<file path="src/rtl/imem_fetch_ctrl.sv">
// Instruction-memory front end: optional boot-load of program words through a
// valid/ready stream, then program-counter sequencing with redirect and halt.
module imem_fetch_ctrl #(
  parameter int          ADDR_W   = 8,
  parameter logic [31:0] RESET_PC = 32'h0000_0000
) (
  input  logic              clk,
  input  logic              rst_n,
  input  logic              boot_en,
  input  logic              prog_valid,
  input  logic [31:0]       prog_data,
  input  logic              prog_last,
  output logic              prog_ready,
  output logic              mem_we,
  output logic [ADDR_W-1:0] mem_waddr,
  output logic [31:0]       mem_wdata,
  output logic [31:0]       pc_current,
  output logic              fetch_valid,
  input  logic              fetch_ready,
  input  logic              redirect_valid,
  input  logic [31:0]       redirect_pc,
  input  logic              halt_req,
  input  logic              resume,
  output logic [1:0]        state_o,
  output logic              misalign_err,
  output logic [ADDR_W:0]   load_count
);

  typedef enum logic [1:0] {
    INIT = 2'd0,
    LOAD = 2'd1,
    RUN  = 2'd2,
    HALT = 2'd3
  } state_t;

  localparam logic [ADDR_W-1:0] PTR_LAST = '1;

  state_t            state, state_nxt;
  logic [31:0]       pc, pc_nxt;
  logic [ADDR_W-1:0] ptr, ptr_nxt;
  logic [ADDR_W:0]   cnt, cnt_nxt;
  logic              err, err_nxt;
  logic              misaligned;

  assign misaligned   = (redirect_pc[1:0] != 2'b00);
  assign pc_current   = pc;
  assign state_o      = state;
  assign misalign_err = err;
  assign load_count   = cnt;

  always_ff @(posedge clk or negedge rst_n) begin
    if (!rst_n) begin
      state <= INIT;
      pc    <= RESET_PC;
      ptr   <= '0;
      cnt   <= '0;
      err   <= 1'b0;
    end else begin
      state <= state_nxt;
      pc    <= pc_nxt;
      ptr   <= ptr_nxt;
      cnt   <= cnt_nxt;
      err   <= err_nxt;
    end
  end

  always_comb begin
    state_nxt   = state;
    pc_nxt      = pc;
    ptr_nxt     = ptr;
    cnt_nxt     = cnt;
    err_nxt     = err;
    prog_ready  = 1'b0;
    mem_we      = 1'b0;
    mem_waddr   = '0;
    mem_wdata   = '0;
    fetch_valid = 1'b0;

    case (state)
      INIT: begin
        state_nxt = boot_en ? LOAD : RUN;
      end

      LOAD: begin
        prog_ready = 1'b1;
        mem_we     = prog_valid;
        mem_waddr  = ptr;
        mem_wdata  = prog_data;
        if (prog_valid) begin
          cnt_nxt = cnt + (ADDR_W+1)'(1);
          // A full memory ends the load even without a last marker.
          if (prog_last || (ptr == PTR_LAST)) begin
            state_nxt = RUN;
            pc_nxt    = RESET_PC;
            ptr_nxt   = '0;
          end else begin
            ptr_nxt = ptr + ADDR_W'(1);
          end
        end
      end

      RUN: begin
        fetch_valid = 1'b1;
        if (redirect_valid && misaligned) begin
          err_nxt   = 1'b1;
          state_nxt = HALT;
        end else begin
          if (redirect_valid) begin
            pc_nxt = redirect_pc;
          end else if (fetch_ready) begin
            pc_nxt = pc + 32'd4;
          end
          if (halt_req) begin
            state_nxt = HALT;
          end
        end
      end

      HALT: begin
        // A misaligned redirect locks the core in HALT until reset.
        if (resume && !err) begin
          state_nxt = RUN;
        end
      end

      default: begin
        state_nxt = INIT;
      end
    endcase
  end

endmodule

</file>
<file path="config.mk">
export PLATFORM = ihp-sg13g2
export DESIGN_NAME = imem_fetch_ctrl
export DESIGN_NICKNAME = d
export VERILOG_FILES = /design/src/rtl/imem_fetch_ctrl.sv
export SDC_FILE = /design/constraint.sdc
export NUM_CORES = 1
export LEC_CHECK = 0
export BUFFER_PORTS_ARGS = -buffer_cell sg13g2_buf_1
export CAP_MARGIN = 20
export CORE_ASPECT_RATIO = 1.5
export CORE_UTILIZATION = 50
export CTS_CLUSTER_SIZE = 5
export DETAILED_ROUTE_END_ITERATION = 8
export PLACE_DENSITY = 0.92
export SETUP_SLACK_MARGIN = 0.5
export SYNTH_ARGS = -nofsm -noshare
export SYNTH_HDL_FRONTEND = slang
export SYNTH_SLANG_ARGS = --single-unit
</file>
<file path="constraint.sdc">
create_clock -name clk -period 1.5 [get_ports clk]
set_input_delay 0.075 -clock clk [delete_from_list [all_inputs] [get_ports clk]]
set_output_delay 0.075 -clock clk [all_outputs]
set_load 0.01 [all_outputs]
</file>
==> results of run 1 <==
-- Yosys cell counts --
| library cell | count | share of area, % |
|---|---|---|
| a21o_1 | 8 | 1.7 |
| a21oi_1 | 26 | 4.0 |
| a221oi_1 | 1 | 0.25 |
| a22oi_1 | 18 | 3.3 |
| and2_1 | 53 | 8.2 |
| and3_1 | 2 | 0.43 |
| and4_1 | 6 | 1.5 |
| buf_1 | 20 | 2.5 |
| buf_2 | 2 | 0.31 |
| buf_4 | 4 | 0.99 |
| dfrbpq_1 | 52 | 44 |
| inv_1 | 15 | 1.4 |
| mux2_1 | 2 | 0.62 |
| nand2_1 | 26 | 3.2 |
| nand2b_1 | 3 | 0.47 |
| nand3_1 | 23 | 3.6 |
| nand3b_1 | 3 | 0.65 |
| nand4_1 | 15 | 2.8 |
| nor2_1 | 29 | 3.6 |
| nor2b_1 | 5 | 0.78 |
| nor3_1 | 12 | 1.9 |
| nor3_2 | 2 | 0.56 |
| nor4_1 | 8 | 1.5 |
| o21ai_1 | 56 | 8.7 |
| or2_1 | 2 | 0.31 |
| or3_1 | 1 | 0.22 |
| or4_1 | 1 | 0.25 |
| xnor2_1 | 6 | 1.5 |
| xor2_1 | 5 | 1.2 |
-- metrics by stage --
stage	cells	instance area, sq um	setup slack, ns	power, W	utilization [%]
global route	710	9270	0.115	0.00331	82.1
CTS	680	8590	0.328	0.00311	76.1
detailed placement	592	7260	0.127	0.00251	64.3
global placement	592	7260	0.224	0.00249	64.3
finish	710	9270	0.150	0.00322	82.1
floorplan	406	5980	0.320	0.00231	-
-- power by group through the flow --
stage               Sequential [W]  Combinational [W]  Clock (W)
floorplan                  0.00219           0.000116          0
global placement           0.00217           0.000314          0
detailed placement         0.00218           0.000325          0
CTS                        0.00213           0.000394   0.000583
global route               0.00215           0.000489   0.000667
finish                     0.00215           0.000449   0.000619
-- sequential cells by signal, indices dropped and copies added, names as in the netlist --
signal / cells
misalign_err: 1
ptr: 8
load_count: 9
state_o: 2
pc_current: 32
-- worst max path at each step --
stage / from / end / slack (ns) / cells past startpoint
4_1_cts: pc_current[12] / pc_current[31] / 0.33 / 6
6_report: pc_current[9] / pc_current[15] / 0.15 / 8
3_3_place_gp: pc_current[7] / pc_current[20] / 0.22 / 6
2_1_floorplan: pc_current[2] / pc_current[17] / 0.32 / 5
5_1_grt: pc_current[9] / pc_current[15] / 0.11 / 8
3_5_place_dp: pc_current[7] / pc_current[20] / 0.13 / 6
-- per-layer routing --
metal | wire length (um) | track usage [%] | vias up
Metal5 | 10 | 0 | -
Metal4 | 3910 | 1.04 | 2
Metal3 | 8500 | 15.6 | 519
Metal2 | 11800 | 37.4 | 2368
Metal1 | - | - | 2089
-- tightest hold or removal path, cell delays in order --
cell,delay (ns)
buf_1,0.06
nand2_1,0.04
nand3_1,0.07
-- placed cells by master, fill, tap and decap left out, types with 20 or more instances in the layout --
| cell type | n |
|---|---|
| and2_1 | 51 |
| buf_8 | 26 |
| nand3_1 | 23 |
| o21ai_1 | 56 |
| dfrbpq_2 | 27 |
| a21oi_1 | 20 |
| buf_2 | 64 |
| nor2_1 | 23 |
| buf_1 | 208 |
| dfrbpq_1 | 25 |
-- timing repair --
action,4_1_cts,5_1_grt
hold buffers,1,0
endpoints found under the setup margin,85,90
resized for setup,120,57
endpoints found under the hold margin,1,0
pin swaps,70,36
setup buffers,71,30
-- logic make-up (layout without fill, tap and decap cells) --
family,count (synthesis),count (layout),share of synthesized area (%)
AO/OA/AOI/OAI,109,109,18.0
XOR/XNOR,11,11,2.73
buffers and inverters,41,345,5.18
flip-flops,52,52,43.5
multiplexers,2,2,0.620
AND/OR/NAND/NOR,191,191,29.9
-- area by class of cell --
cell class	instances	area, sq um
multi-input cells	313	3200
fillers	367	2020
inverters	15	88.9
clock buffers	12	152
flip-flops and latches	52	2600
clock inverters	4	21.8
repair buffers	314	3210
==> results by group, run 1 <==
Worst hold path
  • Hold Crit Class: input pin to flip-flop
  • Hold endpoint: pc_current[23]
  • Hold path start: redirect_pc[23]
  • Hold path cells: 3

Global route
  • Pin count of the biggest net entering global routing: 9
  • First-pass GRT wire length: 29700 um
  • Global Route Usage Sum: between 10% and 20%
  • Grt ovf: 0
  • Number of antenna violations at the first check in global routing: 0
  • Vias in the first global route: 4080

Route
  • Starting DRC count in detailed routing: 605
  • DRT Pass-1 Iters: 4
  • Via count: 4978
  • Antenna-violating nets left: 0
  • Drt total wl: ~24000 um
  • Residual DRC count: 0
  • Average wire per standard cell: 34.1 um
  • Vias/cell: between 7 and 8

Timing
  • Worst hold slack: 0.0257 ns
  • Worst Tran Pin Value: between 0.3 and 0.4 ns
  • Clock Skews: 0.0163 ns
  • Final hold vios: 0
  • Setup-failing EPs final: 0
  • Max-fanout violation count: 0
  • Max-slew headroom: 87.7%
  • Fmax: 0.741 GHz
  • Clock period minus worst slack: 1.35 ns
  • Crit share post-route: 90.0%
  • RSZ-0062 raised after global routing: yes
  • Max Slew Vio Count: 0
  • TNS Setup: 0 ns

Pwr
  • Combinational share of power: 14.0%
  • P_int: 0.00248 W
  • Switching Share: 22.8%
  • Clock share of power: 19.2%
  • Net switching power: roughly 0.00073 W
  • Peak supply drop: 0.00470 V
  • Seq pwr share: 66.8%
  • Pleak: 225 nW
  • PD cells: 347 nW/um^2

Final layout
  • Diodes inserted: 0
  • Area delta synth->final: 58.4%
  • Nets: 778
  • Share of layout cells above drive strength 1: 26.2%

Logic synthesis
  • Cells after synthesis: approximately 410
  • Synth Cell Area: ~5900 sq um
  • Syn Area/Cell: 14.4 sq um
  • Warnings, synthesis: 1
  • Synthesis-stage register bit count: 52
  • Seq/Total Area, Yosys: 43.5%
  • Mapped Nets: 479
  • Library cells used by synthesis: 29

Die
  • I/O pin cnt: 160
  • Die Width: 123 um
  • Die footprint: about 21000 sq um
  • N_taps: 0
  • Initial Util: 51.8%
  • Die Ht: 167 um
  • Core Region: 11300 sq um
  • Row Count: 34

Clocking
  • Maximum root-to-sink buffer count: 2
  • Clock sink total: between 50 and 60
  • Root Driver: buf_4
  • CTS tree: done
  • Clk slew on worst S/H paths: 0.06 ns
  • Clock latency on the worst-skew pair: 0.25 ns
  • Htree depth: 3
  • CTS buffer count: 9

Placed design
  • Gpl congestion: 0.595
  • I/O Buffers: 159
  • Dpl hpwl: 13200 um

Critical path
  • R2r endpoint: pc_current[15]
  • Critical Path RT: 1.63 ns
  • CP endpoint kind: flip-flop
  • Critical Path Max Stage Delay: 0.21 ns
  • Max stage delay cell, worst path: dfrbpq_2
  • Setup CP Type: flip-flop to flip-flop
  • Critical Path AT: 1.48 ns
  • R2R Setup Slk: 0.15 ns
  • Cell family with most CP delay: simple AND/OR/NAND/NOR gates
  • FF-to-FF Start: pc_current[9]
  • Critical-path maximum fanout: 8
  • CP bufs+invs: 3
  • Critical path, cell by cell: nand4_1 > buf_1 > nor3_2 > buf_8 > buf_8 > nand3_1 > or3_1 > nand4_1
  • Startpoint Class: flip-flop
  • R2R cell count: 8

Flow run
  • Maxcap violations: 0

Outcome
  • Outcome: completed
Power figures use the tool's default switching activity.
==> inputs of run 2 (changes only) <==
--- a/config.mk
+++ b/config.mk
@@ -7,7 +7,7 @@
 export LEC_CHECK = 0
 export BUFFER_PORTS_ARGS = -buffer_cell sg13g2_buf_1
 export CAP_MARGIN = 20
-export CORE_ASPECT_RATIO = 1.5
+export CORE_ASPECT_RATIO = 1.75
 export CORE_UTILIZATION = 50
 export CTS_CLUSTER_SIZE = 5
 export DETAILED_ROUTE_END_ITERATION = 8
==> run 2 against run 1 <==
  * Utilization down 1.7 points
  * Non-clock buffer count fell by 1
  * Highest routed layer unchanged
  * Sequential share of layout area up 0.53 points
  * Clock skew decreased by 0.011 ns
  * Critical path type unchanged
  * Sequential power hardly changed
  * Die area increased by 0.69%
  * Combinational power grew 6.2%
  * Setup slack worse by 0.0043 ns
  * Routed wire length rose by 0.91%
==> results by group, run 2 (same netlist as run 1, synthesis figures left out) <==
Timing
  • Crit share post-route: 90.3% (was 90.0%)
  • Setup-failing EPs final: 0 (unchanged)
  • Clock period minus worst slack: 1.35 ns (about the same)
  • Max-fanout violation count: 0 (unchanged)
  • TNS Setup: 0 ns (unchanged)
  • Max Slew Vio Count: 0 (unchanged)
  • Worst Tran Pin Value: 0.318 ns (was 0.308 ns)
  • Fmax: 0.739 GHz (was 0.741 GHz)
  • RSZ-0062 raised after global routing: yes (unchanged)
  • Clock Skews: 0.00571 ns (was 0.0163 ns)
  • Max-slew headroom: 87.3% (was 87.7%)
  • Final hold vios: 0 (unchanged)

Route
  • Vias/cell: 7.03 (was 7.01)
  • Antenna-violating nets left: 0 (unchanged)
  • Metal3 wire len: 8220 um (was 8500 um)
  • Starting DRC count in detailed routing: 641 (was 605)
  • Average wire per standard cell: 34.4 um (was 34.1 um)
  • Routed length on Metal2: 12000 um (was 11800 um)
  • Drt total wl: 24400 um (was 24200 um)
  • DRT Pass-1 Iters: 5 (was 4)
  • Via count: 4985 (was 4978)
  • Residual DRC count: 0 (unchanged)
  • Metal4 wire len: 4080 um (was 3910 um)

Die
  • N_taps: 0 (unchanged)
  • I/O pin cnt: 160 (unchanged)
  • Row Count: 37 (was 34)
  • Die Width: 117 um (was 123 um)
  • Die footprint: 20800 sq um (was 20700 sq um)
  • Core Region: 11300 sq um (about the same)
  • Die Ht: 178 um (was 167 um)
  • Initial Util: 51.6% (was 51.8%)

Pwr
  • Pleak: 233 nW (was 225 nW)
  • PD cells: 383 nW/um^2 (was 347 nW/um^2)
  • Peak supply drop: 0.00403 V (was 0.00470 V)

Global route
  • Number of antenna violations at the first check in global routing: 0 (unchanged)
  • Pin count of the biggest net entering global routing: 9 (unchanged)
  • Global Route Usage Sum: 13.1% (was 12.7%)
  • First-pass GRT wire length: 30000 um (was 29700 um)
  • Vias in the first global route: 3968 (was 4080)
  • Grt ovf: 0 (unchanged)

Worst hold path
  • Hold path start: redirect_pc[23] (unchanged)
  • Hold Crit Class: input pin to flip-flop (unchanged)

Final layout
  • Fill cells: 401 (was 367)
  • Commonest non-fill, non-tap cell in the layout: buf_1 (unchanged)
  • Final core utilization: 80.4% (was 82.1%)
  • Share of layout cells above drive strength 1: 25.4% (was 26.2%)
  • Area delta synth->final: 55.9% (was 58.4%)
  • Most frequent cells in the layout: 211 x buf_1, 69 x buf_2, 56 x o21ai_1, 50 x and2_1, 35 x buf_8 (was 208 x buf_1, 64 x buf_2, 56 x o21ai_1, 51 x and2_1, 27 x dfrbpq_2)
  • Nets: 777 (was 778)
  • Diodes inserted: 0 (unchanged)
  • Largest register FFs: 32 (unchanged)

Clocking
  • CTS buffer count: 9 (unchanged)
  • Clock sink total: 52 (unchanged)
  • Maximum root-to-sink buffer count: 2 (unchanged)
  • Htree depth: 3 (unchanged)
  • Clock latency on the worst-skew pair: 0.18 ns (was 0.25 ns)
  • Post-CTS Hold Buffers: 0 (was 1)
  • Clk slew on worst S/H paths: 0.04 ns (was 0.06 ns)
  • CTS tree: done (unchanged)
  • Root Driver: buf_8 (was buf_4)

Critical path
  • Critical Path RT: 1.54 ns (was 1.63 ns)
  • Critical-path maximum fanout: 4 (was 8)
  • CP endpoint kind: flip-flop (unchanged)
  • FF-to-FF Start: pc_current[19] (was pc_current[9])
  • Critical Path AT: 1.39 ns (was 1.48 ns)
  • CP startpoint: pc_current[19] (was pc_current[9])
  • Startpoint Class: flip-flop (unchanged)
  • Setup CP Type: flip-flop to flip-flop (unchanged)

Placed design
  • I/O Buffers: 159 (unchanged)
  • Dpl hpwl: 13400 um (was 13200 um)
  • Gpl congestion: 0.578 (was 0.595)

Outcome
  • Outcome: completed (unchanged)

Flow run
  • Maxcap violations: 0 (unchanged)
==> run 2: changes by cell type in the layout (fill, tap and decap cells not counted), sizes merged <==
cell         previous run  this run
dlygate4sd3             1         0
==> run 2: final timing paths <==
path | end | slack (ns) | cells after the start
worst max-delay path | pc_current[29] | 0.15 | 6
worst min-delay path | pc_current[23] | 0.10 | 3
min in group asynchronous | pc_current[21] | 0.23 | 1
max in group asynchronous | ptr[3] | 0.79 | 3
worst max register to register | pc_current[29] | 0.15 | 6
worst min register to register | pc_current[0] | 0.28 | 1
==> run 2: report_power, final <==
part | switching (W) | internal, W
Clock | 0.000381 | 0.000473
Combinational | 0.000280 | 0.000197
Sequential | 0.0000996 | 0.00207
Total | 0.000760 | 0.00274
==> run 2: layout make-up <==
| class | count | area, sq um | area share (%) |
|---|---|---|---|
| Timing Repair Buffer | 313 | 3020 | 33.1 |
| Inverter | 15 | 88.9 | 0.975 |
| Multi-Input combinational cell | 313 | 3160 | 34.6 |
| Sequential cell | 52 | 2600 | 28.5 |
| Clock buffer | 12 | 234 | 2.57 |
| Clock inverter | 4 | 21.8 | 0.239 |
==> run 2: worst max-delay path, stage by stage, from the launching register on <==
cell      delay [ns]
dfrbpq_2        0.19
nand4_1         0.20
nor3_2          0.23
buf_2           0.14
nand4_1         0.15
xor2_1          0.15
o21ai_1         0.14
==> run 2: repair_timing <==
action	in CTS	in global routing
pin swaps	41	66
setup buffers	68	33
setup endpoints to repair	86	88
gates resized for setup	76	96
==> run 2: through the flow <==
step                      cells  hold WS [ns]  power (W)  setup slack [ns]  cell area (sq um)
final                       709         0.104    0.00350             0.146               9120
after global routing        709        0.0957    0.00359            0.0732               9120
after floorplan             406         0.172    0.00231             0.320               5980
after detailed placement    592         0.259    0.00251             0.154               7280
after CTS                   676        0.0828    0.00336             0.338               8410
after global placement      592         0.256    0.00249             0.239               7280
==> run 2: metal layers <==
metal	global-route usage (%)	part of all wire [%]
Metal5	0	0.34
Metal4	2.14	17
Metal3	15.1	34
Metal2	39.2	49
==> inputs of run 3 (changes only) <==
--- a/config.mk
+++ b/config.mk
@@ -5,13 +5,14 @@
 export SDC_FILE = /design/constraint.sdc
 export NUM_CORES = 1
 export LEC_CHECK = 0
+export ABC_AREA = 1
 export BUFFER_PORTS_ARGS = -buffer_cell sg13g2_buf_1
 export CAP_MARGIN = 20
 export CORE_ASPECT_RATIO = 1.75
-export CORE_UTILIZATION = 50
+export CORE_UTILIZATION = 45
 export CTS_CLUSTER_SIZE = 5
 export DETAILED_ROUTE_END_ITERATION = 8
-export PLACE_DENSITY = 0.92
+export PLACE_DENSITY = 0.86
 export SETUP_SLACK_MARGIN = 0.5
 export SYNTH_ARGS = -nofsm -noshare
 export SYNTH_HDL_FRONTEND = slang
==> run 3 against run 2 <==
  * The flow now finishes with violations (setup timing)
  * Setup slack worse by 0.91 ns
  * First-iteration DRC count down 23%
  * Largest power group unchanged
  * Maximum frequency down 40%
  * Highest routed layer unchanged
  * Critical path type unchanged
  * Cell count up 9.3%
  * Synthesized cell count up 3.9%
==> results by group, run 3 <==
Pwr
  • Net switching power: 0.00134 W (was 0.000760 W)
  • Pleak: 250 nW (was 233 nW)
  • Peak supply drop: 0.0111 V (was 0.00403 V)
  • P_int: 0.00341 W (was 0.00274 W)
  • Combinational share of power: 29.2% (was 13.7%)
  • Clock share of power: 18.0% (was 24.4%)
  • Switching Share: 28.2% (was 21.7%)
  • PD cells: 499 nW/um^2 (was 383 nW/um^2)
  • Seq pwr share: 52.9% (was 61.9%)

Logic synthesis
  • Top cell type's share of synthesized area: 45.5% (was 43.5%)
  • Mapped Nets: 495 (was 479)
  • Post-synth top flop: dfrbpq_1 (unchanged)
  • Synth Cell Area: 5600 sq um (was 5850 sq um)
  • Syn Area/Cell: 13.3 sq um (was 14.4 sq um)
  • Warnings, synthesis: 1 (unchanged)
  • Synthesis-stage register bit count: 52 (unchanged)
  • Commonest cells in the netlist: 64 x nor2_1, 60 x o21ai_1, 58 x inv_1 (was 56 x o21ai_1, 53 x and2_1, 52 x dfrbpq_1)
  • Most common cell in the netlist: nor2_1 (was o21ai_1)
  • Cells after synthesis: 422 (was 406)
  • Synth area leaders: dfrbpq_1 45%, o21ai_1 9.7%, nor2_1 8.3% (was dfrbpq_1 44%, o21ai_1 8.7%, and2_1 8.2%)
  • Library cells used by synthesis: 23 (was 29)
  • Seq/Total Area, Yosys: 45.5% (was 43.5%)
  • Synth area leader: dfrbpq_1 (unchanged)

Timing
  • Max Slew Vio Count: 0 (unchanged)
  • Final hold vios: 0 (unchanged)
  • Fmax: 0.442 GHz (was 0.739 GHz)
  • Final worst setup slack: -0.762 ns (was 0.146 ns)
  • Worst Tran Pin Value: 0.276 ns (was 0.318 ns)
  • Max-fanout violation count: 0 (unchanged)
  • Crit share post-route: 151% (was 90.3%)
  • Max-slew headroom: 89.0% (was 87.3%)
  • Clock period minus worst slack: 2.26 ns (was 1.35 ns)
  • RSZ-0062 raised after global routing: yes (unchanged)
  • Clock Skews: 0.00544 ns (was 0.00571 ns)
  • Setup-failing EPs final: 38 (was 0)

Critical path
  • Startpoint Class: flip-flop (unchanged)
  • CP endpoint kind: flip-flop (unchanged)
  • Setup CP Type: flip-flop to flip-flop (unchanged)
  • CP bufs+invs: 3 (was 1)
  • Cell family with most CP delay: simple AND/OR/NAND/NOR gates (unchanged)
  • Cell mode on critical path: nor3_2 (was nand4_1)
  • Critical Path AT: 2.32 ns (was 1.39 ns)
  • Critical Path Max Stage Delay: 0.19 ns (was 0.23 ns)
  • Critical path, cell by cell: nand3_1 > nor3_2 > nand4_1 > nor3_2 > nand4_1 > buf_2 > nor3_2 > nand4_1 > nor3_2 > nand4_1 > buf_2 > nor3_2 > buf_1 > nor2_1 > o21ai_1 > nand3_1 > nand2_1 (was nand4_1 > nor3_2 > buf_2 > nand4_1 > xor2_1 > o21ai_1)
  • Critical Path RT: 1.56 ns (was 1.54 ns)
  • Max stage delay cell, worst path: dfrbpq_2 (was nor3_2)
  • Critical-path maximum fanout: 6 (was 4)

Outcome
  • Failing checks: setup timing
  • Outcome: finished with violations (was completed)

Global route
  • Grt ovf: 0 (unchanged)
  • First-pass GRT wire length: 30400 um (was 30000 um)
  • Pin count of the biggest net entering global routing: 9 (unchanged)
  • Global Route Usage Sum: 12.6% (was 13.1%)
  • Number of antenna violations at the first check in global routing: 0 (unchanged)
  • Vias in the first global route: 4044 (was 3968)

Clocking
  • Clk slew on worst S/H paths: 0.03 ns (was 0.04 ns)
  • Post-CTS Hold Buffers: 0 (unchanged)
  • Maximum root-to-sink buffer count: 2 (unchanged)
  • Clock sink total: 52 (unchanged)
  • CTS buffer count: 9 (unchanged)
  • Clock latency on the worst-skew pair: 0.18 ns (about the same)
  • Htree depth: 3 (unchanged)
  • CTS tree: done (unchanged)
  • Root Driver: buf_8 (unchanged)

Final layout
  • Most frequent cells in the layout: 250 x buf_1, 74 x buf_2, 60 x o21ai_1, 49 x inv_1, 46 x dfrbpq_1 (was 211 x buf_1, 69 x buf_2, 56 x o21ai_1, 50 x and2_1, 35 x buf_8)
  • Sequential cell area: 2560 sq um (was 2600 sq um)
  • Largest register FFs: 32 (unchanged)
  • Nets: 843 (was 777)
  • Commonest non-fill, non-tap cell in the layout: buf_1 (unchanged)
  • Area delta synth->final: 69.6% (was 55.9%)
  • Area occupied by multi-input gates: 2930 sq um (was 3160 sq um)
  • Post-route insts no fill: 775 (was 709)
  • Diodes inserted: 0 (unchanged)
  • Share of layout cells above drive strength 1: 27.6% (was 25.4%)
  • Fill cells: 476 (was 401)

Die
  • Die Ht: 183 um (was 178 um)
  • Core Region: 12100 sq um (was 11300 sq um)
  • Die Width: 119 um (was 117 um)
  • N_taps: 0 (unchanged)
  • Die footprint: 21800 sq um (was 20800 sq um)
  • I/O pin cnt: 160 (unchanged)
  • Initial Util: 46.4% (was 51.6%)
  • Row Count: 38 (was 37)

Route
  • Metal3 wire len: 7440 um (was 8220 um)
  • Routed length on Metal2: 12700 um (was 12000 um)
  • Highest routed layer: Metal5 (unchanged)
  • Metal4 wire len: 3170 um (was 4080 um)
  • Starting DRC count in detailed routing: 491 (was 641)
  • Drt total wl: 23300 um (was 24400 um)
  • Antenna-violating nets left: 0 (unchanged)
  • Residual DRC count: 0 (unchanged)
  • Average wire per standard cell: 30.1 um (was 34.4 um)
  • Via count: 4617 (was 4985)
  • DRT Pass-1 Iters: 5 (unchanged)
  • Vias/cell: 5.96 (was 7.03)

Flow run
  • Maxcap violations: 0 (unchanged)

Worst hold path
  • Hold Crit Class: input pin to flip-flop (unchanged)

Placed design
  • I/O Buffers: 159 (unchanged)
  • Gpl congestion: 0.564 (was 0.578)
  • Dpl hpwl: 13100 um (was 13400 um)
  • Setup WS pre-CTS: -0.634 ns (was 0.154 ns)
  • Placed insts: 640 (was 592)
-- run 3: repair_timing --
action | CTS | global route
resized for setup | 124 | 83
endpoints found under the setup margin | 85 | 92
gates cloned | 0 | 0
pin swaps | 29 | 29
setup buffers | 88 | 31
-- run 3: kinds of logic after synthesis --
logic type | after synthesis | synth area share, %
XOR/XNOR | 8 | 2.07
flip-flops | 52 | 45.5
AO/OA/AOI/OAI | 69 | 11.4
buffers and inverters | 74 | 7.93
AND/OR/NAND/NOR | 219 | 33.2
-- run 3: through the flow --
step	total power [W]	util (%)	hold WS (ns)	TNS (ns)	area [sq um]
after floorplan	0.00313	-	0.157	-6.90	5740
after global placement	0.00362	60.8	0.252	-5.21	7330
after detailed placement	0.00367	60.8	0.271	-6.25	7330
after CTS	0.00464	73.5	0.0784	-6.68	8870
after global routing	0.00496	78.8	0.139	-16.72	9500
final	0.00475	78.8	0.137	-11.67	9500
-- run 3: cell type report --
| cell class | instances | share of cell area [%] |
|---|---|---|
| Sequential cell | 52 | 26.9 |
| Timing Repair Buffer | 352 | 35.7 |
| Multi-Input combinational cell | 296 | 30.8 |
| Clock inverter | 4 | 0.229 |
| Inverter | 59 | 3.88 |
| Clock buffer | 12 | 2.46 |
-- run 3: final timing paths --
kind | from | endpoint | slack [ns] | depth (start not counted)
max in group asynchronous | rst_n | misalign_err | 0.76 | 3
hold reg to reg | pc_current[0] | pc_current[0] | 0.28 | 1
setup / recovery | pc_current[4] | pc_current[27] | -0.76 | 17
min in group asynchronous | rst_n | pc_current[25] | 0.25 | 1
setup reg to reg | pc_current[4] | pc_current[27] | -0.76 | 17
hold / removal | redirect_pc[17] | pc_current[17] | 0.14 | 3
-- run 3: tightest hold or removal path, cell delays in order --
cell and delay [ns]:
buf_1 0.06, nor2_1 0.07, o21ai_1 0.07
-- run 3: power by group through the flow --
stage | clock network [W] | registers (W) | logic, W
final | 0.000854 | 0.00251 | 0.00138
after detailed placement | 0 | 0.00251 | 0.00117
after CTS | 0.000840 | 0.00249 | 0.00131
after global placement | 0 | 0.00249 | 0.00113
after floorplan | 0 | 0.00258 | 0.000557
after global routing | 0.000916 | 0.00254 | 0.00151
-- run 3: per-layer routing --
metal	vias up	GRT usage, %
Metal5	-	0
Metal4	11	2.37
Metal3	352	14.5
Metal2	2159	36.4
Metal1	2095	-
